$ cat config.mk
export PLATFORM = asap7
export DESIGN_NAME = fb_intr_ctrl_flat
export DESIGN_NICKNAME = d
export VERILOG_FILES = /design/src/rtl/fb_intr_ctrl_if.sv /design/src/rtl/fb_intr_ctrl.sv /design/src/flat_wrapper.sv
export SDC_FILE = /design/constraint.sdc
export NUM_CORES = 1
export LEC_CHECK = 0
export ABC_CLOCK_PERIOD_IN_PS = 453
export BUFFER_PORTS_ARGS = -buffer_cell BUFx2_ASAP7_75t_R
export CORE_UTILIZATION = 56
export CORNER = WC
export DETAILED_ROUTE_END_ITERATION = 8
export PLACE_DENSITY = 0.82
export SKIP_CTS_REPAIR_TIMING = 1
export SYNTH_ARGS = -nofsm -noshare
export SYNTH_HDL_FRONTEND = slang
export SYNTH_SLANG_ARGS = --single-unit
$ cat constraint.sdc
# times in ps, capacitances in fF
create_clock -name WB_CLK -period 453 [get_ports WB_CLK]
set_input_delay 45.3 -clock WB_CLK [delete_from_list [all_inputs] [get_ports WB_CLK]]
set_output_delay 45.3 -clock WB_CLK [all_outputs]
set_load 5 [all_outputs]
$ cat src/rtl/fb_intr_ctrl_if.sv
// Wishbone slave bundle for the interrupt aggregator register aperture.
// Latency: none; this file holds wiring only.
// Backpressure: the slave paces every transfer with a one-cycle WBs_ACK_o pulse.
// Signals: address/cycle/strobe/write-enable/byte-strobe/write-data come from the master;
//          read data and acknowledge come from the slave.
interface fb_intr_ctrl_if #(
    parameter int ADDRWIDTH = 10,
    parameter int DATAWIDTH = 32
);
    logic [ADDRWIDTH-1:0] WBs_ADR_i;
    logic                 WBs_CYC_i;
    logic [3:0]           WBs_BYTE_STB_i;
    logic                 WBs_WE_i;
    logic                 WBs_STB_i;
    logic [DATAWIDTH-1:0] WBs_DAT_i;
    logic [DATAWIDTH-1:0] WBs_DAT_o;
    logic                 WBs_ACK_o;

    modport master (
        output WBs_ADR_i, WBs_CYC_i, WBs_BYTE_STB_i, WBs_WE_i, WBs_STB_i, WBs_DAT_i,
        input  WBs_DAT_o, WBs_ACK_o
    );

    modport slave (
        input  WBs_ADR_i, WBs_CYC_i, WBs_BYTE_STB_i, WBs_WE_i, WBs_STB_i, WBs_DAT_i,
        output WBs_DAT_o, WBs_ACK_o
    );
endinterface

$ cat src/rtl/fb_intr_ctrl.sv
// Interrupt aggregator: syncs sources, latches level/edge events, masks them onto FB_msg_out_o.
// Latency: source change -> STATUS in 3 clocks, -> FB_msg_out_o/Intr_Any_o in 4 clocks; WB ACK 1 clock.
// Backpressure: none on sources; WB requests are acked on alternate cycles while held.
// Ports: WB_CLK/WB_RST (sync, active-high); wb = Wishbone slave (STATUS 0x00, ENABLE 0x04,
//        MODE 0x08, RAW 0x0C, EVT_CNT 0x10); Intr_Src_i raw sources; FB_msg_out_o, Intr_Any_o.
module fb_intr_ctrl #(
    parameter int                   ADDRWIDTH     = 10,
    parameter int                   DATAWIDTH     = 32,
    parameter int                   NUM_SRC       = 4,
    parameter logic [DATAWIDTH-1:0] DEF_REG_VALUE = 32'hFAB_DEF_AC
) (
    input  logic                 WB_CLK,
    input  logic                 WB_RST,
    fb_intr_ctrl_if.slave        wb,
    input  logic [NUM_SRC-1:0]   Intr_Src_i,
    output logic [NUM_SRC-1:0]   FB_msg_out_o,
    output logic                 Intr_Any_o
);

    localparam int AW = ADDRWIDTH - 2;
    localparam logic [AW-1:0] OFS_STATUS = AW'(0);
    localparam logic [AW-1:0] OFS_ENABLE = AW'(1);
    localparam logic [AW-1:0] OFS_MODE   = AW'(2);
    localparam logic [AW-1:0] OFS_RAW    = AW'(3);
    localparam logic [AW-1:0] OFS_EVTCNT = AW'(4);

    logic [AW-1:0]        word_adr;
    logic                 xfer_req;
    logic                 ack_nxt;
    logic                 wr_commit;
    logic                 wr_status;
    logic                 wr_enable;
    logic                 wr_mode;
    logic                 wr_evtcnt;

    logic [NUM_SRC-1:0]   sync_q1;
    logic [NUM_SRC-1:0]   sync_q2;
    logic [NUM_SRC-1:0]   sync_d;
    logic [NUM_SRC-1:0]   rise;
    logic [NUM_SRC-1:0]   evt;

    logic [NUM_SRC-1:0]   status_q;
    logic [NUM_SRC-1:0]   status_clr;
    logic [NUM_SRC-1:0]   enable_q;
    logic [NUM_SRC-1:0]   mode_q;
    logic [7:0]           cnt_q [NUM_SRC];
    logic [NUM_SRC-1:0]   cnt_clr;
    logic [DATAWIDTH-1:0] rdata;

    // Address LSBs and most write-data bits have no meaning in this aperture.
    logic unused_bits;
    assign unused_bits = ^{wb.WBs_ADR_i[1:0], wb.WBs_DAT_i, wb.WBs_BYTE_STB_i};

    // ---------------- Wishbone handshake and write decode ----------------
    assign word_adr  = wb.WBs_ADR_i[ADDRWIDTH-1:2];
    assign xfer_req  = wb.WBs_CYC_i & wb.WBs_STB_i;
    assign ack_nxt   = xfer_req & ~wb.WBs_ACK_o;
    // Commit on the edge that closes the acked cycle, so each transfer writes once.
    assign wr_commit = xfer_req & wb.WBs_WE_i & wb.WBs_ACK_o;
    assign wr_status = wr_commit & (word_adr == OFS_STATUS) & wb.WBs_BYTE_STB_i[0];
    assign wr_enable = wr_commit & (word_adr == OFS_ENABLE) & wb.WBs_BYTE_STB_i[0];
    assign wr_mode   = wr_commit & (word_adr == OFS_MODE)   & wb.WBs_BYTE_STB_i[0];
    assign wr_evtcnt = wr_commit & (word_adr == OFS_EVTCNT);

    always_ff @(posedge WB_CLK) begin
        if (WB_RST) begin
            wb.WBs_ACK_o <= 1'b0;
            wb.WBs_DAT_o <= '0;
        end else begin
            wb.WBs_ACK_o <= ack_nxt;
            wb.WBs_DAT_o <= ack_nxt ? rdata : '0;
        end
    end

    // ---------------- Synchroniser and event detection ----------------
    always_ff @(posedge WB_CLK) begin
        if (WB_RST) begin
            sync_q1 <= '0;
            sync_q2 <= '0;
            sync_d  <= '0;
        end else begin
            sync_q1 <= Intr_Src_i;
            sync_q2 <= sync_q1;
            sync_d  <= sync_q2;
        end
    end

    assign rise = sync_q2 & ~sync_d;
    assign evt  = (mode_q & rise) | (~mode_q & sync_q2);

    // ---------------- Control / status registers ----------------
    assign status_clr = wr_status ? wb.WBs_DAT_i[NUM_SRC-1:0] : '0;

    always_ff @(posedge WB_CLK) begin
        if (WB_RST) begin
            status_q <= '0;
            enable_q <= '0;
            mode_q   <= '0;
        end else begin
            // Event is OR'd after the clear: a same-cycle event wins, and a held
            // level source keeps re-setting its bit.
            status_q <= (status_q & ~status_clr) | evt;
            if (wr_enable) enable_q <= wb.WBs_DAT_i[NUM_SRC-1:0];
            if (wr_mode)   mode_q   <= wb.WBs_DAT_i[NUM_SRC-1:0];
        end
    end

    // ---------------- Saturating per-source event counters ----------------
    always_comb begin
        cnt_clr = '0;
        for (int i = 0; i < NUM_SRC; i++) begin
            cnt_clr[i] = wr_evtcnt & wb.WBs_BYTE_STB_i[i];
        end
    end

    always_ff @(posedge WB_CLK) begin
        if (WB_RST) begin
            for (int i = 0; i < NUM_SRC; i++) cnt_q[i] <= 8'd0;
        end else begin
            for (int i = 0; i < NUM_SRC; i++) begin
                if (cnt_clr[i])
                    cnt_q[i] <= {7'd0, rise[i]};
                else if (rise[i] && (cnt_q[i] != 8'hFF))
                    cnt_q[i] <= cnt_q[i] + 8'd1;
            end
        end
    end

    // ---------------- Read mux ----------------
    always_comb begin
        rdata = '0;
        case (word_adr)
            OFS_STATUS: rdata[NUM_SRC-1:0] = status_q;
            OFS_ENABLE: rdata[NUM_SRC-1:0] = enable_q;
            OFS_MODE:   rdata[NUM_SRC-1:0] = mode_q;
            OFS_RAW:    rdata[NUM_SRC-1:0] = sync_q2;
            OFS_EVTCNT: begin
                for (int i = 0; i < NUM_SRC; i++) rdata[8*i +: 8] = cnt_q[i];
            end
            default:    rdata = DEF_REG_VALUE;
        endcase
    end

    // ---------------- Interrupt outputs ----------------
    always_ff @(posedge WB_CLK) begin
        if (WB_RST) begin
            FB_msg_out_o <= '0;
            Intr_Any_o   <= 1'b0;
        end else begin
            FB_msg_out_o <= status_q & enable_q;
            Intr_Any_o   <= |(status_q & enable_q);
        end
    end

endmodule

$ cat src/flat_wrapper.sv
// flat-port wrapper written by rule: the top's interface ports become plain ports
module fb_intr_ctrl_flat 
#(
    parameter int                   ADDRWIDTH     = 10,
    parameter int                   DATAWIDTH     = 32,
    parameter int                   NUM_SRC       = 4,
    parameter logic [DATAWIDTH-1:0] DEF_REG_VALUE = 32'hFAB_DEF_AC
)
  (WB_CLK, WB_RST, Intr_Src_i, FB_msg_out_o, Intr_Any_o, wb_WBs_ADR_i, wb_WBs_CYC_i, wb_WBs_BYTE_STB_i, wb_WBs_WE_i, wb_WBs_STB_i, wb_WBs_DAT_i, wb_WBs_DAT_o, wb_WBs_ACK_o);
  fb_intr_ctrl_if #(.ADDRWIDTH(ADDRWIDTH), .DATAWIDTH(DATAWIDTH)) wb_i ();
  input  logic WB_CLK;
  input  logic WB_RST;
  input  logic [NUM_SRC-1:0] Intr_Src_i;
  output logic [NUM_SRC-1:0] FB_msg_out_o;
  output logic Intr_Any_o;
  input wire logic [$bits(wb_i.WBs_ADR_i)-1:0] wb_WBs_ADR_i;
  input wire logic [$bits(wb_i.WBs_CYC_i)-1:0] wb_WBs_CYC_i;
  input wire logic [$bits(wb_i.WBs_BYTE_STB_i)-1:0] wb_WBs_BYTE_STB_i;
  input wire logic [$bits(wb_i.WBs_WE_i)-1:0] wb_WBs_WE_i;
  input wire logic [$bits(wb_i.WBs_STB_i)-1:0] wb_WBs_STB_i;
  input wire logic [$bits(wb_i.WBs_DAT_i)-1:0] wb_WBs_DAT_i;
  output wire logic [$bits(wb_i.WBs_DAT_o)-1:0] wb_WBs_DAT_o;
  output wire logic [$bits(wb_i.WBs_ACK_o)-1:0] wb_WBs_ACK_o;
  assign wb_i.WBs_ADR_i = wb_WBs_ADR_i;
  assign wb_i.WBs_CYC_i = wb_WBs_CYC_i;
  assign wb_i.WBs_BYTE_STB_i = wb_WBs_BYTE_STB_i;
  assign wb_i.WBs_WE_i = wb_WBs_WE_i;
  assign wb_i.WBs_STB_i = wb_WBs_STB_i;
  assign wb_i.WBs_DAT_i = wb_WBs_DAT_i;
  assign wb_WBs_DAT_o = wb_i.WBs_DAT_o;
  assign wb_WBs_ACK_o = wb_i.WBs_ACK_o;
  fb_intr_ctrl #(.ADDRWIDTH(ADDRWIDTH), .DATAWIDTH(DATAWIDTH), .NUM_SRC(NUM_SRC), .DEF_REG_VALUE(DEF_REG_VALUE)) u_core (.WB_CLK(WB_CLK), .WB_RST(WB_RST), .wb(wb_i), .Intr_Src_i(Intr_Src_i), .FB_msg_out_o(FB_msg_out_o), .Intr_Any_o(Intr_Any_o));
endmodule
$ cat asap7_excerpts/config.mk
# From asap7/config.mk (excerpt)
# The design's config.mk overrides what is set with ?=.
export DONT_USE_CELLS          = *x1p*_ASAP7* *xp*_ASAP7*
export DONT_USE_CELLS          += SDF* ICG*
export IO_PLACER_H             ?= M4
export IO_PLACER_V             ?= M5
export PLACE_DENSITY ?= 0.60
export MIN_ROUTING_LAYER       ?= M2
export MIN_CLK_ROUTING_LAYER   ?= M4
export MAX_ROUTING_LAYER       ?= M7
$ cat asap7_excerpts/tech.lef
# From asap7/lef/asap7_tech_1x_201209.lef (excerpt)
LAYER M1
  TYPE ROUTING ;
  DIRECTION VERTICAL ;
  PITCH 0.036 ;
  WIDTH 0.018 ;
END M1
LAYER M2
  TYPE ROUTING ;
  DIRECTION HORIZONTAL ;
  WIDTH 0.018 ;
  PITCH 0.045 0.036 ;
END M2
LAYER M3
  TYPE ROUTING ;
  DIRECTION VERTICAL ;
  PITCH 0.036 ;
  WIDTH 0.018 ;
END M3
LAYER M4
  TYPE ROUTING ;
  DIRECTION HORIZONTAL ;
  PITCH 0.048 ;
  WIDTH 0.024 ;
END M4
LAYER M5
  TYPE ROUTING ;
  DIRECTION VERTICAL ;
  PITCH 0.048 ;
  WIDTH 0.024 ;
END M5
LAYER M6
  TYPE ROUTING ;
  DIRECTION HORIZONTAL ;
  PITCH 0.064 ;
  WIDTH 0.032 ;
END M6
LAYER M7
  TYPE ROUTING ;
  DIRECTION VERTICAL ;
  PITCH 0.064 ;
  WIDTH 0.032 ;
  TYPE ROUTING ;
  DIRECTION VERTICAL ;
END M7
# From asap7/lef/asap7sc7p5t_28_R_1x_220121a.lef (excerpt)
SITE asap7sc7p5t
  CLASS CORE ;
  SIZE 0.054 BY 0.270 ;
END asap7sc7p5t
$ cat asap7_excerpts/setRC.tcl
# From asap7/setRC.tcl (excerpt)
# kohm/um and fF/um, for estimates until the routed wires are extracted.
set_layer_rc -layer M2 -resistance 4.62311E-02 -capacitance 1.84542E-01
set_layer_rc -layer M3 -resistance 3.63251E-02 -capacitance 1.53955E-01
set_layer_rc -layer M4 -resistance 2.03083E-02 -capacitance 1.89434E-01
set_layer_rc -layer M5 -resistance 1.93005E-02 -capacitance 1.71593E-01
set_layer_rc -layer M6 -resistance 1.18619E-02 -capacitance 1.76146E-01
set_layer_rc -layer M7 -resistance 1.25311E-02 -capacitance 1.47030E-01
set_wire_rc -signal -resistance 3.23151E-02 -capacitance 1.73323E-01
set_wire_rc -clock -resistance 5.13971E-02 -capacitance 1.44549E-01
$ cat asap7_excerpts/cells.lib
/* Excerpt of the cell library that the flow read, with its values unchanged. Cells: for some kinds
   of gate, the type with the most instances after synthesis of the first run. It also covers part
   of the worst setup path after synthesis of the first run. Delay tables are given for some arcs of
   that path, cut to the rows and columns near its slews and loads. Of an arc's conditions, only
   those that set its delay on the path are kept. Units and nominal conditions, the same in each
   file, are given once. Other cells, attributes and tables are omitted. */
/* asap7/lib/NLDM/asap7sc7p5t_AO_RVT_SS_nldm_211120.lib.gz */
library (asap7sc7p5t_AO_RVT_SS_nldm_211120) {
  delay_model : table_lookup;
  capacitive_load_unit (1,ff);
  leakage_power_unit : "1pW";
  time_unit : "1ps";
  voltage_unit : "1V";
  nom_temperature : 100;
  nom_voltage : 0.63;
  operating_conditions (PVT_0P63V_100C) {
    process : 1;
    temperature : 100;
    voltage : 0.63;
  }
  lu_table_template (delay_template_7x7_x1) {
    variable_1 : input_net_transition;
    variable_2 : total_output_net_capacitance;
  }
  cell (AO32x1_ASAP7_75t_R) {
    area : 0.11664;
    pin (Y) {
      direction : output;
      function : "(A1 * A2 * A3) + (B1 * B2)";
      max_capacitance : 46.08;
      timing () {
        related_pin : "B1";
        timing_sense : positive_unate;
        timing_type : combinational;
        when : "(A1 * A2 * !A3 * B2)";
        cell_rise (delay_template_7x7_x1) {
          index_1 ("20, 40");
          index_2 ("0.72, 1.44");
          values ( \
            "37.7144, 43.8297", \
            "44.1145, 50.2219" \
          );
        }
      }
    }
    pin (A1) {
      direction : input;
      capacitance : 0.466978;
      rise_capacitance : 0.464106;
      fall_capacitance : 0.466978;
    }
    pin (A2) {
      direction : input;
      capacitance : 0.382854;
      rise_capacitance : 0.382854;
      fall_capacitance : 0.380172;
    }
    pin (A3) {
      direction : input;
      capacitance : 0.431154;
      rise_capacitance : 0.431154;
      fall_capacitance : 0.427334;
    }
    pin (B1) {
      direction : input;
      capacitance : 0.415392;
      rise_capacitance : 0.415392;
      fall_capacitance : 0.415157;
    }
    pin (B2) {
      direction : input;
      capacitance : 0.373094;
      rise_capacitance : 0.373094;
      fall_capacitance : 0.368904;
    }
  }
}
/* asap7/lib/NLDM/asap7sc7p5t_INVBUF_RVT_SS_nldm_220122.lib.gz */
library (asap7sc7p5t_INVBUF_RVT_SS_nldm_211120) {
  cell (INVx1_ASAP7_75t_R) {
    area : 0.04374;
    leakage_power () {
      value : 707.158;
    }
    pin (Y) {
      direction : output;
      function : "!A";
      max_capacitance : 46.08;
    }
    pin (A) {
      direction : input;
      capacitance : 0.578766;
      rise_capacitance : 0.578766;
      fall_capacitance : 0.578112;
    }
  }
}
/* asap7/lib/NLDM/asap7sc7p5t_OA_RVT_SS_nldm_211120.lib.gz */
library (asap7sc7p5t_OA_RVT_SS_nldm_211120) {
  lu_table_template (delay_template_7x7_x1) {
    variable_1 : input_net_transition;
    variable_2 : total_output_net_capacitance;
  }
  cell (OA211x2_ASAP7_75t_R) {
    area : 0.11664;
    pin (Y) {
      direction : output;
      function : "(A1 * B * C) + (A2 * B * C)";
      max_capacitance : 92.16;
      timing () {
        related_pin : "A1";
        timing_sense : positive_unate;
        timing_type : combinational;
        cell_fall (delay_template_7x7_x1) {
          index_1 ("40, 80");
          index_2 ("1.44, 2.88, 5.76");
          values ( \
            "56.8861, 62.9885, 72.6912", \
            "65.9658, 72.1268, 81.8807" \
          );
        }
      }
    }
    pin (A1) {
      direction : input;
      capacitance : 0.452518;
      rise_capacitance : 0.450054;
      fall_capacitance : 0.452518;
    }
    pin (A2) {
      direction : input;
      capacitance : 0.481403;
      rise_capacitance : 0.481403;
      fall_capacitance : 0.480953;
    }
    pin (B) {
      direction : input;
      capacitance : 0.364942;
      rise_capacitance : 0.364942;
      fall_capacitance : 0.359935;
    }
    pin (C) {
      direction : input;
      capacitance : 0.375156;
      rise_capacitance : 0.375156;
      fall_capacitance : 0.368269;
    }
  }
}
/* asap7/lib/NLDM/asap7sc7p5t_SEQ_RVT_SS_nldm_220123.lib */
library (asap7sc7p5t_SEQ_RVT_SS_nldm_220123) {
  lu_table_template (delay_template_7x7) {
    variable_1 : input_net_transition;
    variable_2 : total_output_net_capacitance;
  }
  cell (DFFHQNx1_ASAP7_75t_R) {
    area : 0.2916;
    leakage_power () {
      value : 3148.24;
    }
    pin (QN) {
      direction : output;
      function : "IQN";
      max_capacitance : 46.08;
      timing () {
        related_pin : "CLK";
        timing_sense : non_unate;
        timing_type : rising_edge;
        cell_fall (delay_template_7x7) {
          index_1 ("5, 10, 20");
          index_2 ("2.88, 5.76");
          values ( \
            "90.3294, 109.369", \
            "92.1511, 111.196", \
            "95.7604, 114.813" \
          );
        }
      }
    }
    pin (CLK) {
      direction : input;
      capacitance : 0.446638;
      rise_capacitance : 0.446567;
      fall_capacitance : 0.446638;
    }
    pin (D) {
      direction : input;
      capacitance : 0.524726;
      rise_capacitance : 0.524726;
      fall_capacitance : 0.518657;
    }
    ff (IQN,IQNN) {
      clocked_on : "CLK";
      next_state : "!D";
    }
  }
}
/* asap7/lib/NLDM/asap7sc7p5t_SIMPLE_RVT_SS_nldm_211120.lib.gz */
library (asap7sc7p5t_SIMPLE_RVT_SS_nldm_211120) {
  lu_table_template (delay_template_7x7_x1) {
    variable_1 : input_net_transition;
    variable_2 : total_output_net_capacitance;
  }
  cell (AND3x2_ASAP7_75t_R) {
    area : 0.10206;
    pin (Y) {
      direction : output;
      function : "(A * B * C)";
      max_capacitance : 92.16;
      timing () {
        related_pin : "C";
        timing_sense : positive_unate;
        timing_type : combinational;
        cell_rise (delay_template_7x7_x1) {
          index_1 ("20, 40, 80, 160");
          index_2 ("2.88, 5.76");
          values ( \
            "51.4141, 62.4758", \
            "55.1477, 66.2", \
            "62.2038, 73.385", \
            "73.0677, 84.5083" \
          );
        }
      }
    }
    pin (A) {
      direction : input;
      capacitance : 0.548068;
      rise_capacitance : 0.547896;
      fall_capacitance : 0.548068;
    }
    pin (B) {
      direction : input;
      capacitance : 0.509482;
      rise_capacitance : 0.509482;
      fall_capacitance : 0.499963;
    }
    pin (C) {
      direction : input;
      capacitance : 0.542222;
      rise_capacitance : 0.542222;
      fall_capacitance : 0.531635;
    }
  }
  cell (NOR2x1_ASAP7_75t_R) {
    area : 0.08748;
    leakage_power () {
      value : 1352.53;
    }
    pin (Y) {
      direction : output;
      function : "(!A * !B)";
      max_capacitance : 46.08;
    }
    pin (A) {
      direction : input;
      capacitance : 0.940205;
      rise_capacitance : 0.913092;
      fall_capacitance : 0.940205;
    }
    pin (B) {
      direction : input;
      capacitance : 0.955654;
      rise_capacitance : 0.955654;
      fall_capacitance : 0.953931;
    }
  }
  cell (OR4x1_ASAP7_75t_R) {
    area : 0.10206;
    pin (Y) {
      direction : output;
      function : "(A) + (B) + (C) + (D)";
      max_capacitance : 46.08;
      timing () {
        related_pin : "B";
        timing_sense : positive_unate;
        timing_type : combinational;
        cell_fall (delay_template_7x7_x1) {
          index_1 ("20, 40, 80");
          index_2 ("1.44, 2.88, 5.76");
          values ( \
            "62.5703, 72.6589, 89.3761", \
            "66.5584, 76.6712, 93.4106", \
            "74.5163, 84.7357, 101.497" \
          );
        }
      }
    }
    pin (A) {
      direction : input;
      capacitance : 0.553988;
      rise_capacitance : 0.553988;
      fall_capacitance : 0.55117;
    }
    pin (B) {
      direction : input;
      capacitance : 0.50988;
      rise_capacitance : 0.503481;
      fall_capacitance : 0.50988;
    }
    pin (C) {
      direction : input;
      capacitance : 0.505853;
      rise_capacitance : 0.497947;
      fall_capacitance : 0.505853;
    }
    pin (D) {
      direction : input;
      capacitance : 0.524946;
      rise_capacitance : 0.515291;
      fall_capacitance : 0.524946;
    }
  }
}
; ---- Cells and area after synthesis of the first run, for the excerpt's cell types
[synth_cell_usage]
columns = cell_type, n, total_area_um2
row1 = DFFHQNx1, 94, 27.410
row2 = INVx1, 80, 3.499
row3 = NOR2x1, 46, 4.024
row4 = OA211x2, 17, 1.983
row5 = OR4x1, 16, 1.633
row6 = AO32x1, 9, 1.050
row7 = AND3x2, 1, 0.102
row8 = types not in the excerpt (28), 228, 22.672
row9 = all cells, 491, 62.373

; ---- Slew, load and delay along the worst setup path after synthesis of the first run
; OpenSTA, ideal clock, no wires.
[synth_path_start]
path_kind = register to register
launch_clock_arrival_ps = 0.0
[synth_path_arcs]
columns = cell_type, arc, edge_in_out, input_transition_ps, fanout, load_fF, cell_delay_ps, t_out_ps
row1 = DFFHQNx1, CLK->QN, rise->fall, 0.0, 6, 3.55, 92.9, 92.9
row2 = OR4x1, B->Y, fall->fall, 61.1, 6, 3.85, 86.6, 179.5
row3 = OA211x2, A1->Y, fall->fall, 53.9, 1, 1.17, 58.9, 238.4
row4 = OAI21x1, B->Y, fall->rise, 23.2, 4, 3.55, 24.2, 262.6
row5 = AND3x2, C->Y, rise->rise, 63.1, 7, 3.22, 60.5, 323.2
row6 = AO32x1, B1->Y, rise->rise, 35.9, 1, 0.51, 41.0, 364.2
row7 = BUFx2, A->Y, rise->rise, 19.0, 1, 0.52, 26.2, 390.4
[synth_capture]
t_arrival_ps = 390.4
t_required_ps = 425.4
path_slack_ps = 35.1

==> impl_summary.log, run 1 <==
INFO  metric globalRouteOverflowTotal = 0
INFO  metric clock_tree_from_tritoncts = built
INFO  metric timing.critical_path.to_type = register
INFO  metric sequentialPowerShare = 0.570
INFO  metric final_min_period = roughly 410 ps
INFO  metric hold_slack = 7.75 ps
INFO  metric powerDensity = ~5000 nW/um^2
INFO  metric synth_area_leader_cell = DFFHQNx1_ASAP7_75t_R
INFO  metric final_nets = just over 600
INFO  metric final_hold_viol_count = 0
INFO  metric die-area = around 160 sq um
INFO  metric power_report.internal_total = 0.000270 W
INFO  metric synthesized_netlist_net_count = between 500 and 600
INFO  metric clk_latency = ~100 ps
INFO  metric first_pass_grt_wire_length = ~1700 microns
INFO  metric gr-usage-all-layers = 0.0817
INFO  metric timing.reg2reg.worst_path_depth = 5
INFO  metric unrepaired_setup_endpoints_after_global_routing = no
INFO  metric critical_path_class = reg -> reg
INFO  metric post-route-util = 0.653
INFO  metric synth.top_cell.area_share = 0.439
INFO  metric clkSinkCount = 94
INFO  metric drt_pre_antenna_iters = 4
INFO  metric seq_area_frac_synth = 0.439
INFO  metric cellLeakagePower = 906 nW
INFO  metric synth.top_cells.by_count = 94 x DFFHQNx1_ASAP7_75t_R, 80 x INVx1_ASAP7_75t_R, 46 x NOR2x1_ASAP7_75t_R
INFO  metric n_antenna_cell = 0
INFO  metric vias_per_cell = between 6 and 7
INFO  metric detailroute.via_count = around 4,200
INFO  metric clockRootBuffer = BUFx2_ASAP7_75t_R
INFO  metric post_synthesis_average_cell_area = ~0.13 sq um
INFO  metric tritoncts.num_buffers = 9
INFO  metric height_of_the_chip = about 13 microns
INFO  metric layout.cell_area.non_filler = around 70 sq um
INFO  metric power.ir.vdd_worst = 2280 uV
INFO  metric synthTopCellsByArea = DFFHQNx1_ASAP7_75t_R 44%, NOR2x1_ASAP7_75t_R 6.5%, INVx1_ASAP7_75t_R 5.6%, OA21x2_ASAP7_75t_R 5.4%, NAND2x1_ASAP7_75t_R 3.5%
INFO  metric areaGrowthSynthToFinish = 12.6%
INFO  metric grt_max_degree = 26
INFO  metric routed_wire_length_per_instance = 1.65 microns
INFO  metric cts_buffer_depth = 2
INFO  metric critPathRequiredTime = between 500 and 600 ps
INFO  metric drt_wirelength = approximately 1100 microns
INFO  metric core.rowCount = 38
INFO  metric timing.slew.headroom = 0.570
INFO  metric worst_hold_path_type = in -> reg
INFO  metric routability_cong = between 0.5 and 0.6
INFO  metric worstPathMaxFanout = 7
INFO  metric netSwitchingFraction = 0.227
INFO  metric finalCritPeriodShare = 0.903
INFO  metric setup_viol = 0
INFO  metric holdPathStages = 3
INFO  metric netlist_instances = 491
INFO  metric synthDistinctLibCells = 35
INFO  metric pwr-share-clk = 0.347
INFO  metric p_switching = approximately 0.000080 W
INFO  metric detailedRoute.firstIterationViolations = 82
INFO  metric htreeDepth = 3
INFO  metric place_hpwl = just over 800 microns
INFO  metric fmax = around 2400 MHz
INFO  metric post_dp_cell_area = around 67 sq um
INFO  metric floorplan.initialDensity = 0.580
INFO  metric ant_nets = 0
INFO  metric timing.clock.skew = between 10 and 15 ps
INFO  metric setup_tns = 0 ps
INFO  metric synth-async-reset-ratio = 0
INFO  metric worst_ep_arrival_time = between 400 and 500 ps
INFO  metric run_status = finished clean
INFO  metric clk_pin_slew_worst_setup_hold_paths = roughly 64 ps
INFO  metric drv_slew = 0
INFO  metric ioPinCount = just over 90
INFO  metric layout-drive-gt1-share = 0.366
INFO  metric synth-warning-count = 1
INFO  metric setup.worst_path.start_class = register
INFO  metric synth.ff_latch_count = 94
INFO  metric post-synth-top-count-cell = DFFHQNx1_ASAP7_75t_R
INFO  metric post_synth_instance_area = slightly above 60 sq um
INFO  metric remaining_drc_errors = 0
INFO  metric max_slew.worst_pin.slew = ~140 ps
INFO  metric share_comb_of_total_power = 0.083
INFO  metric synth-main-ff-cell = DFFHQNx1_ASAP7_75t_R
INFO  metric die_wd = 12.6 microns
INFO  metric drv_cap = 0
INFO  metric core_region_area = 107 sq um
INFO  metric io_buffer_count = just over 60
INFO  metric grt_pass1_vias = between 3,000 and 4,000
INFO  metric power = roughly 0.00035 W
==> worst max-delay path: stages, from the launching register on <==
cell	delay [ps]
DFFHQNx1_ASAP7_75t_R	109
OR4x1_ASAP7_75t_R	90
OA211x2_ASAP7_75t_R	59
OA21x2_ASAP7_75t_R	35
NOR3x1_ASAP7_75t_R	43
AO221x1_ASAP7_75t_R	52
==> per-stage QoR <==
stage / instances / worst slack [ps]
after floorplan: 491 / 35.1
after global placement: 609 / 24.1
after detailed placement: 609 / 22.5
after CTS: 625 / 44.8
after global routing: 639 / 33.1
final: 639 / 43.9
==> cells by family after synthesis <==
kind of cell    after synthesis  share of synthesized area
simple gates                178                      0.264
buf+inv                     117                      0.108
compound gates               97                      0.176
flops                        94                      0.439
xor+xnor                      5                     0.0129
==> layout by cell type, fill, tap and decap left out, types with 11 or more instances in the layout <==
cell type,count
DFFHQNx1_ASAP7_75t_R,94
OA211x2_ASAP7_75t_R,17
NOR2x1_ASAP7_75t_R,46
INVx1_ASAP7_75t_R,80
NAND2x1_ASAP7_75t_R,25
AND2x2_ASAP7_75t_R,21
AO21x1_ASAP7_75t_R,11
BUFx2_ASAP7_75t_R,102
OR4x1_ASAP7_75t_R,16
OR3x1_ASAP7_75t_R,25
AND3x1_ASAP7_75t_R,20
OA21x2_ASAP7_75t_R,33
==> metal layers <==
metal  vias to the layer above  global-route usage  wire length, microns
M4                          37              0.0256                   101
M5                           2              0.0328                    33
M6                           0                   0                     2
M3                         225               0.162                   521
M7                           -                   0                     0
M2                        2204               0.179                   393
M1                        1751                   -                     -
==> flip-flops by register name, indices dropped and copies added (netlist names) <==
name / cells
u_core.FB_msg_out_o: 4
u_core.status_q: 4
u_core.sync_q1: 4
u_core.cnt_q: 32
u_core.Intr_Any_o: 1
u_core.enable_q: 4
u_core.sync_q2: 4
u_core.wb.WBs_ACK_o: 1
u_core.wb.WBs_DAT_o: 32
u_core.mode_q: 4
u_core.sync_d: 4
==> worst paths after layout <==
check	startpoint	end	slack, ps
worst max-delay path	u_core.cnt_q[2][3]	u_core.cnt_q[2][0]	44
worst max register to register	u_core.cnt_q[2][3]	u_core.cnt_q[2][0]	44
worst min-delay path	WB_RST	u_core.sync_q2[3]	8
worst min register to register	u_core.sync_q1[3]	u_core.sync_q2[3]	62
==> layout make-up <==
class                   count  area (sq um)
flip-flops and latches     94          27.4
fillers                   535          37.3
multi-input cells         280          28.2
inverters                  80          3.50
clock buffers              16          1.97
well taps                  76          2.22
repair buffers             93          6.87
==> power groups by stage <==
stage               clock [W]  sequential [W]  combinational, W
finish               0.000122        0.000200         0.0000293
global route         0.000129        0.000200         0.0000307
CTS                  0.000123        0.000200         0.0000278
detailed placement          0        0.000208         0.0000277
global placement            0        0.000208         0.0000274
floorplan                   0        0.000208         0.0000191
No activity file was read; power rests on OpenSTA's default activity.
==> inputs of run 2 (changes only) <==
--- a/config.mk
+++ b/config.mk
@@ -7,6 +7,7 @@
 export LEC_CHECK = 0
 export ABC_CLOCK_PERIOD_IN_PS = 453
 export BUFFER_PORTS_ARGS = -buffer_cell BUFx2_ASAP7_75t_R
+export CORE_MARGIN = 1.5
 export CORE_UTILIZATION = 56
 export CORNER = WC
 export DETAILED_ROUTE_END_ITERATION = 8
==> impl_summary.log, run 2 (same netlist as run 1, synthesis figures left out) <==
INFO  metric routability_cong = 0.535 (was 0.532)
INFO  metric r2r_start = u_core.cnt_q[2][3] (unchanged)
INFO  metric p_switching = 0.0000830 W (was 0.0000795 W)
INFO  metric critPathRequiredTime = 532 ps (was 533 ps)
INFO  metric power.ir.vdd_worst = 2640 uV (was 2280 uV)
INFO  metric final_hold_viol_count = 0 (unchanged)
INFO  metric timing.slew.headroom = 0.580 (was 0.570)
INFO  metric critical_path_class = reg -> reg (unchanged)
INFO  metric detailroute.via_count = 4,245 (was 4,219)
INFO  metric die-area = 184 sq um (was 158 sq um)
INFO  metric routed_wire_length_per_instance = 1.72 microns (was 1.65 microns)
INFO  metric holdPathStages = 3 (unchanged)
INFO  metric place_hpwl = 846 microns (was 804 microns)
INFO  metric clockRootBuffer = BUFx2_ASAP7_75t_R (unchanged)
INFO  metric hold_path_end = u_core.enable_q[1] (was u_core.sync_q2[3])
INFO  metric globalRouteOverflowTotal = 0 (unchanged)
INFO  metric run_status = finished clean (unchanged)
INFO  metric floorplan.initialDensity = 0.577 (was 0.580)
INFO  metric worst_ep_arrival_time = 502 ps (was 489 ps)
INFO  metric netSwitchingFraction = 0.236 (was 0.227)
INFO  metric layout.cells.most_common_list = 110 x BUFx2_ASAP7_75t_R, 94 x DFFHQNx1_ASAP7_75t_R, 80 x INVx1_ASAP7_75t_R (was 102 x BUFx2_ASAP7_75t_R, 94 x DFFHQNx1_ASAP7_75t_R, 80 x INVx1_ASAP7_75t_R)
INFO  metric layout.cell_area.non_filler = 70.8 sq um (was 70.2 sq um)
INFO  metric grt_pass1_vias = 3,986 (was 3,868)
INFO  metric layout-drive-gt1-share = 0.376 (was 0.366)
INFO  metric ioPinCount = 93 (unchanged)
INFO  metric fmax = 2370 MHz (was 2440 MHz)
INFO  metric io_buffer_count = 62 (unchanged)
INFO  metric pwr-share-clk = 0.347 (about the same)
INFO  metric worstPathMaxFanout = 7 (unchanged)
INFO  metric die_wd = 13.6 microns (was 12.6 microns)
INFO  metric share_comb_of_total_power = 0.085 (was 0.083)
INFO  metric top_usage_layer = M2 (unchanged)
INFO  metric htreeDepth = 3 (unchanged)
INFO  metric remaining_drc_errors = 0 (unchanged)
INFO  metric first_pass_grt_wire_length = 1800 microns (was 1720 microns)
INFO  metric clkSinkCount = 94 (unchanged)
INFO  metric placement.setup.worst_slack = 14.6 ps (was 22.5 ps)
INFO  metric cts_buffer_depth = 2 (unchanged)
INFO  metric drt_wirelength = 1120 microns (was 1050 microns)
INFO  metric post_dp_cell_area = 67.2 sq um (about the same)
INFO  metric drt_pre_antenna_iters = 3 (was 4)
INFO  metric core.rowCount = 38 (unchanged)
INFO  metric fill_cells = 562 (was 535)
INFO  metric final_common_cell = BUFx2_ASAP7_75t_R (unchanged)
INFO  metric timing.critical_path.to_type = register (unchanged)
INFO  metric groute.layer.m3.usage = 0.156 (was 0.162)
INFO  metric gr-usage-all-layers = 0.0752 (was 0.0817)
INFO  metric areaGrowthSynthToFinish = 13.5% (was 12.6%)
INFO  metric unrepaired_setup_endpoints_after_global_routing = no (unchanged)
INFO  metric largestRegisters = u_core.cnt_q x32, u_core.wb.WBs_DAT_o x32 (unchanged)
INFO  metric finalCritPeriodShare = 0.933 (was 0.903)
INFO  metric tritoncts.num_buffers = 9 (unchanged)
INFO  metric drv_cap = 0 (unchanged)
INFO  metric ant_nets = 0 (unchanged)
INFO  metric final_nets = 622 (was 613)
INFO  metric cellLeakagePower = 916 nW (was 906 nW)
INFO  metric core_region_area = 108 sq um (was 107 sq um)
INFO  metric sequentialPowerShare = 0.568 (was 0.570)
INFO  metric timing.reg2reg.worst_path_depth = 5 (unchanged)
INFO  metric detailedRoute.firstIterationViolations = 118 (was 82)
INFO  metric drv_slew = 0 (unchanged)
INFO  metric setup.worst_path.start_class = register (unchanged)
INFO  metric timing.reg2reg.setup_slack = 30 ps (was 44 ps)
INFO  metric clk_latency = 103 ps (about the same)
INFO  metric final_min_period = 423 ps (was 409 ps)
INFO  metric powerDensity = 4980 nW/um^2 (was 5000 nW/um^2)
INFO  metric power_report.internal_total = 0.000268 W (was 0.000270 W)
INFO  metric vias_per_cell = 6.55 (was 6.60)
INFO  metric grt_max_degree = 26 (unchanged)
INFO  metric r2r-end = u_core.cnt_q[2][1] (was u_core.cnt_q[2][0])
INFO  metric hold_path.startpoint = wb_WBs_DAT_i[1] (was WB_RST)
INFO  metric n_antenna_cell = 0 (unchanged)
INFO  metric height_of_the_chip = 13.6 microns (was 12.6 microns)
INFO  metric timing.clock.skew = 10.7 ps (was 11.2 ps)
INFO  metric clock_tree_from_tritoncts = built (unchanged)
INFO  metric pnr_worst_setup_slack = 30.3 ps (was 43.9 ps)
INFO  metric post-route-util = 0.655 (was 0.653)
INFO  metric grtUsagem4 = 0.0293 (was 0.0256)
INFO  metric worst_hold_path_type = in -> reg (unchanged)
INFO  metric setup_tns = 0 ps (unchanged)
INFO  metric setup_viol = 0 (unchanged)
INFO  metric max_slew.worst_pin.slew = 134 ps (was 137 ps)
INFO  metric clk_pin_slew_worst_setup_hold_paths = 70 ps (was 64 ps)
INFO  metric grt_use_m2 = 0.162 (was 0.179)
==> run 2: cell types whose count changed in the layout (fill, tap and decap cells not counted) <==
cell                change
BUFx4f_ASAP7_75t_R      -1
BUFx2_ASAP7_75t_R       +8
INVx6_ASAP7_75t_R       +1
BUFx6f_ASAP7_75t_R      -1
BUFx3_ASAP7_75t_R       +1
INVx3_ASAP7_75t_R       +1
==> run 2: metrics by stage <==
step,instances,power [W],hold slack (ps)
after floorplan,491,0.000227,44.0
after global routing,648,0.000362,0.708
after global placement,609,0.000235,71.8
final,648,0.000352,8.94
after detailed placement,609,0.000236,72.1
after CTS,625,0.000351,-43.2
==> run 2: power by group through the flow <==
stage	Combinational (W)	Clock [W]	Sequential, W
after floorplan	0.0000191	0	0.000208
after global placement	0.0000269	0	0.000208
after detailed placement	0.0000273	0	0.000208
after CTS	0.0000274	0.000123	0.000200
after global routing	0.0000313	0.000130	0.000201
final	0.0000298	0.000122	0.000200
==> run 2: worst max-delay path by stage <==
stage	startpoint	to	slack (ps)	cells past startpoint
5_1_grt	u_core.cnt_q[2][3]	u_core.cnt_q[2][1]	22	5
6_report	u_core.cnt_q[2][3]	u_core.cnt_q[2][1]	30	5
3_5_place_dp	wb_WBs_ADR_i[5]	u_core.cnt_q[2][5]	15	7
4_1_cts	u_core.cnt_q[2][3]	u_core.cnt_q[2][1]	35	5
2_1_floorplan	u_core.cnt_q[1][1]	u_core.cnt_q[1][6]	35	6
3_3_place_gp	wb_WBs_ADR_i[5]	u_core.cnt_q[2][2]	20	7
==> run 2: per-layer routing <==
metal  vias to the layer above  wire length [microns]
M7                           -                      0
M2                        2214                    413
M1                        1769                      -
M3                         227                    565
M5                           0                     24
M4                          35                    114
M6                           0                      0
==> run 2: area by class of cell <==
cell class,instances,area [sq um],share of cell area
Timing Repair Buffer,102,7.46,0.105
Clock buffer,14,1.78,0.0251
Multi-Input combinational cell,280,28.2,0.399
Clock inverter,2,0.190,0.00268
Sequential cell,94,27.4,0.387
Inverter,80,3.50,0.0494
Tap cell,76,2.22,0.0313
==> run 2: worst max-delay path, stage by stage (launching register included) <==
cell	delay (ps)
DFFHQNx1_ASAP7_75t_R	112
OR4x1_ASAP7_75t_R	91
OA211x2_ASAP7_75t_R	60
OA21x2_ASAP7_75t_R	36
NOR3x1_ASAP7_75t_R	44
AO221x1_ASAP7_75t_R	54
==> inputs of run 3 (changes only) <==
--- a/config.mk
+++ b/config.mk
@@ -7,6 +7,8 @@
 export LEC_CHECK = 0
 export ABC_CLOCK_PERIOD_IN_PS = 453
 export BUFFER_PORTS_ARGS = -buffer_cell BUFx2_ASAP7_75t_R
+export CAP_MARGIN = 20
+export CORE_ASPECT_RATIO = 0.5
 export CORE_MARGIN = 1.5
 export CORE_UTILIZATION = 56
 export CORNER = WC
==> impl_summary.log, run 3 (same netlist as run 1, synthesis figures left out) <==
INFO  metric run_status = finished clean (unchanged)
INFO  metric core_region_area = 109 sq um (was 108 sq um)
INFO  metric final_min_period = 403 ps (was 423 ps)
INFO  metric drt_wirelength = 1110 microns (was 1120 microns)
INFO  metric height_of_the_chip = 10.5 microns (was 13.6 microns)
INFO  metric r2r-end = u_core.cnt_q[3][3] (was u_core.cnt_q[2][1])
INFO  metric io_buffer_count = 62 (unchanged)
INFO  metric critPathRequiredTime = 528 ps (was 532 ps)
INFO  metric r2r_start = u_core.cnt_q[3][1] (was u_core.cnt_q[2][3])
INFO  metric hold_path_end = u_core.status_q[0] (was u_core.enable_q[1])
INFO  metric cp-startpoint = u_core.cnt_q[3][1] (was u_core.cnt_q[2][3])
INFO  metric routability_cong = 0.524 (was 0.535)
INFO  metric worst_hold_path_type = in -> reg (unchanged)
INFO  metric largestRegisters = u_core.cnt_q x32, u_core.wb.WBs_DAT_o x32 (unchanged)
INFO  metric fill_cells = 567 (was 562)
INFO  metric detailroute.via_count = 4,182 (was 4,245)
INFO  metric die-area = 188 sq um (was 184 sq um)
INFO  metric detailedRoute.firstIterationViolations = 130 (was 118)
INFO  metric layout.cell_area.non_filler = 70.4 sq um (was 70.8 sq um)
INFO  metric final_hold_viol_count = 0 (unchanged)
INFO  metric finalCritPeriodShare = 0.890 (was 0.933)
INFO  metric drt_pre_antenna_iters = 4 (was 3)
INFO  metric core.rowCount = 27 (was 38)
INFO  metric drv_cap = 0 (unchanged)
INFO  metric ioPinCount = 93 (unchanged)
INFO  metric timing.clock.skew = 7.22 ps (was 10.7 ps)
INFO  metric routed_wire_length_per_instance = 1.79 microns (was 1.72 microns)
INFO  metric die_wd = 17.9 microns (was 13.6 microns)
INFO  metric final_nets = 615 (was 622)
INFO  metric clock_tree_from_tritoncts = built (unchanged)
INFO  metric layout.cells.most_common_list = 94 x BUFx2_ASAP7_75t_R, 94 x DFFHQNx1_ASAP7_75t_R, 80 x INVx1_ASAP7_75t_R (was 110 x BUFx2_ASAP7_75t_R, 94 x DFFHQNx1_ASAP7_75t_R, 80 x INVx1_ASAP7_75t_R)
INFO  metric setup.worst_path.start_class = register (unchanged)
INFO  metric route.layer.m2.wl = 474 microns (was 413 microns)
INFO  metric worst_ep_arrival_time = 478 ps (was 502 ps)
INFO  metric cellLeakagePower = 928 nW (was 916 nW)
INFO  metric timing.reg2reg.worst_path_depth = 5 (unchanged)
INFO  metric critical_path_class = reg -> reg (unchanged)
INFO  metric vias_per_cell = 6.76 (was 6.55)
INFO  metric detailroute.wirelength.m3 = 493 microns (was 565 microns)
INFO  metric first_pass_grt_wire_length = 1780 microns (was 1800 microns)
INFO  metric grt_max_degree = 27 (was 26)
INFO  metric timing.critical_path.to_type = register (unchanged)
INFO  metric cts_buffer_depth = 2 (unchanged)
INFO  metric power.ir.vdd_worst = 2170 uV (was 2640 uV)
INFO  metric clockRootBuffer = BUFx4_ASAP7_75t_R (was BUFx2_ASAP7_75t_R)
INFO  metric holdPathStages = 4 (was 3)
INFO  metric clk_latency = 96 ps (was 103 ps)
INFO  metric gr-usage-all-layers = 0.0717 (was 0.0752)
INFO  metric timing.slew.headroom = 0.389 (was 0.580)
INFO  metric clkSinkCount = 94 (unchanged)
INFO  metric setup_tns = 0 ps (unchanged)
INFO  metric clk_pin_slew_worst_setup_hold_paths = 42 ps (was 70 ps)
INFO  metric hold_path.startpoint = wb_WBs_DAT_i[0] (was wb_WBs_DAT_i[1])
INFO  metric remaining_drc_errors = 0 (unchanged)
INFO  metric setup_viol = 0 (unchanged)
INFO  metric max_slew.worst_pin.slew = 195 ps (was 134 ps)
INFO  metric grt_pass1_vias = 3,704 (was 3,986)
INFO  metric powerDensity = 5420 nW/um^2 (was 4980 nW/um^2)
INFO  metric detailroute.wirelength.m4 = 110 microns (was 114 microns)
INFO  metric areaGrowthSynthToFinish = 12.8% (was 13.5%)
INFO  metric timing.reg2reg.setup_slack = 50 ps (was 30 ps)
INFO  metric worstPathMaxFanout = 10 (was 7)
INFO  metric n_antenna_cell = 0 (unchanged)
INFO  metric layout-drive-gt1-share = 0.368 (was 0.376)
INFO  metric drv_slew = 0 (unchanged)
INFO  metric post_dp_cell_area = 66.8 sq um (was 67.2 sq um)
INFO  metric ant_nets = 0 (unchanged)
INFO  metric tritoncts.num_buffers = 9 (unchanged)
INFO  metric globalRouteOverflowTotal = 0 (unchanged)
INFO  metric htreeDepth = 3 (unchanged)
INFO  metric floorplan.initialDensity = 0.574 (was 0.577)
INFO  metric place_hpwl = 851 microns (was 846 microns)
INFO  metric unrepaired_setup_endpoints_after_global_routing = no (unchanged)
INFO  metric fmax = 2480 MHz (was 2370 MHz)
INFO  metric post-route-util = 0.648 (was 0.655)
[run 3: cell count changes in the layout (fill, tap and decap cells not counted), moves of 2 or more]
cell                previous run  this run
BUFx4f_ASAP7_75t_R             0         2
BUFx2_ASAP7_75t_R            110        94
BUFx24_ASAP7_75t_R             1         3
BUFx10_ASAP7_75t_R             3         0
BUFx4_ASAP7_75t_R              0         9
[run 3: power by group]
part	internal, W	switching (W)	total, W
registers	0.000197	0.00000300	0.000200
clock network	0.0000889	0.0000634	0.000152
logic	0.0000121	0.0000162	0.0000290
[run 3: layout make-up]
class | count | area, sq um | share of cell area
Multi-Input combinational cell | 280 | 28.2 | 0.401
Sequential cell | 94 | 27.4 | 0.389
Timing Repair Buffer | 95 | 7.01 | 0.0996
Inverter | 80 | 3.50 | 0.0497
Clock buffer | 15 | 2.54 | 0.0360
Tap cell | 54 | 1.57 | 0.0224
Clock inverter | 1 | 0.102 | 0.00145
[run 3: how the worst max path moves through the flow]
| stage | to | depth (start not counted) |
|---|---|---|
| after floorplan | u_core.cnt_q[1][6] | 6 |
| after global placement | u_core.cnt_q[2][3] | 7 |
| after detailed placement | u_core.cnt_q[2][3] | 7 |
| after CTS | u_core.cnt_q[3][4] | 5 |
| after global routing | u_core.cnt_q[3][3] | 5 |
| final | u_core.cnt_q[3][3] | 5 |
[run 3: per-layer routing]
| layer | up-vias | part of all wire | track usage |
|---|---|---|---|
| M1 | 1755 | - | - |
| M2 | 2152 | 0.43 | 0.174 |
| M3 | 236 | 0.44 | 0.131 |
| M4 | 39 | 0.099 | 0.0273 |
| M5 | 0 | 0.028 | 0.0163 |
| M6 | 0 | 0 | 0 |
| M7 | - | 0 | 0 |
[run 3: per-stage QoR]
| step | setup slack [ps] | total power [W] | hold WS, ps | instances |
|---|---|---|---|---|
| 4_1_cts | 51.8 | 0.000381 | -28.9 | 606 |
| 2_1_floorplan | 35.1 | 0.000227 | 44.0 | 491 |
| 3_3_place_gp | 20.1 | 0.000235 | 71.6 | 590 |
| 5_1_grt | 40.6 | 0.000390 | 14.8 | 619 |
| 3_5_place_dp | 19.2 | 0.000236 | 73.4 | 590 |
| 6_report | 49.9 | 0.000381 | 19.3 | 619 |
[run 3: worst max-delay path, cell delays in order (launching register included)]
cell                  delay [ps]
DFFHQNx1_ASAP7_75t_R         109
OR4x1_ASAP7_75t_R             69
OA211x2_ASAP7_75t_R           76
NOR2x1_ASAP7_75t_R            50
OA21x2_ASAP7_75t_R            48
OA21x2_ASAP7_75t_R            30
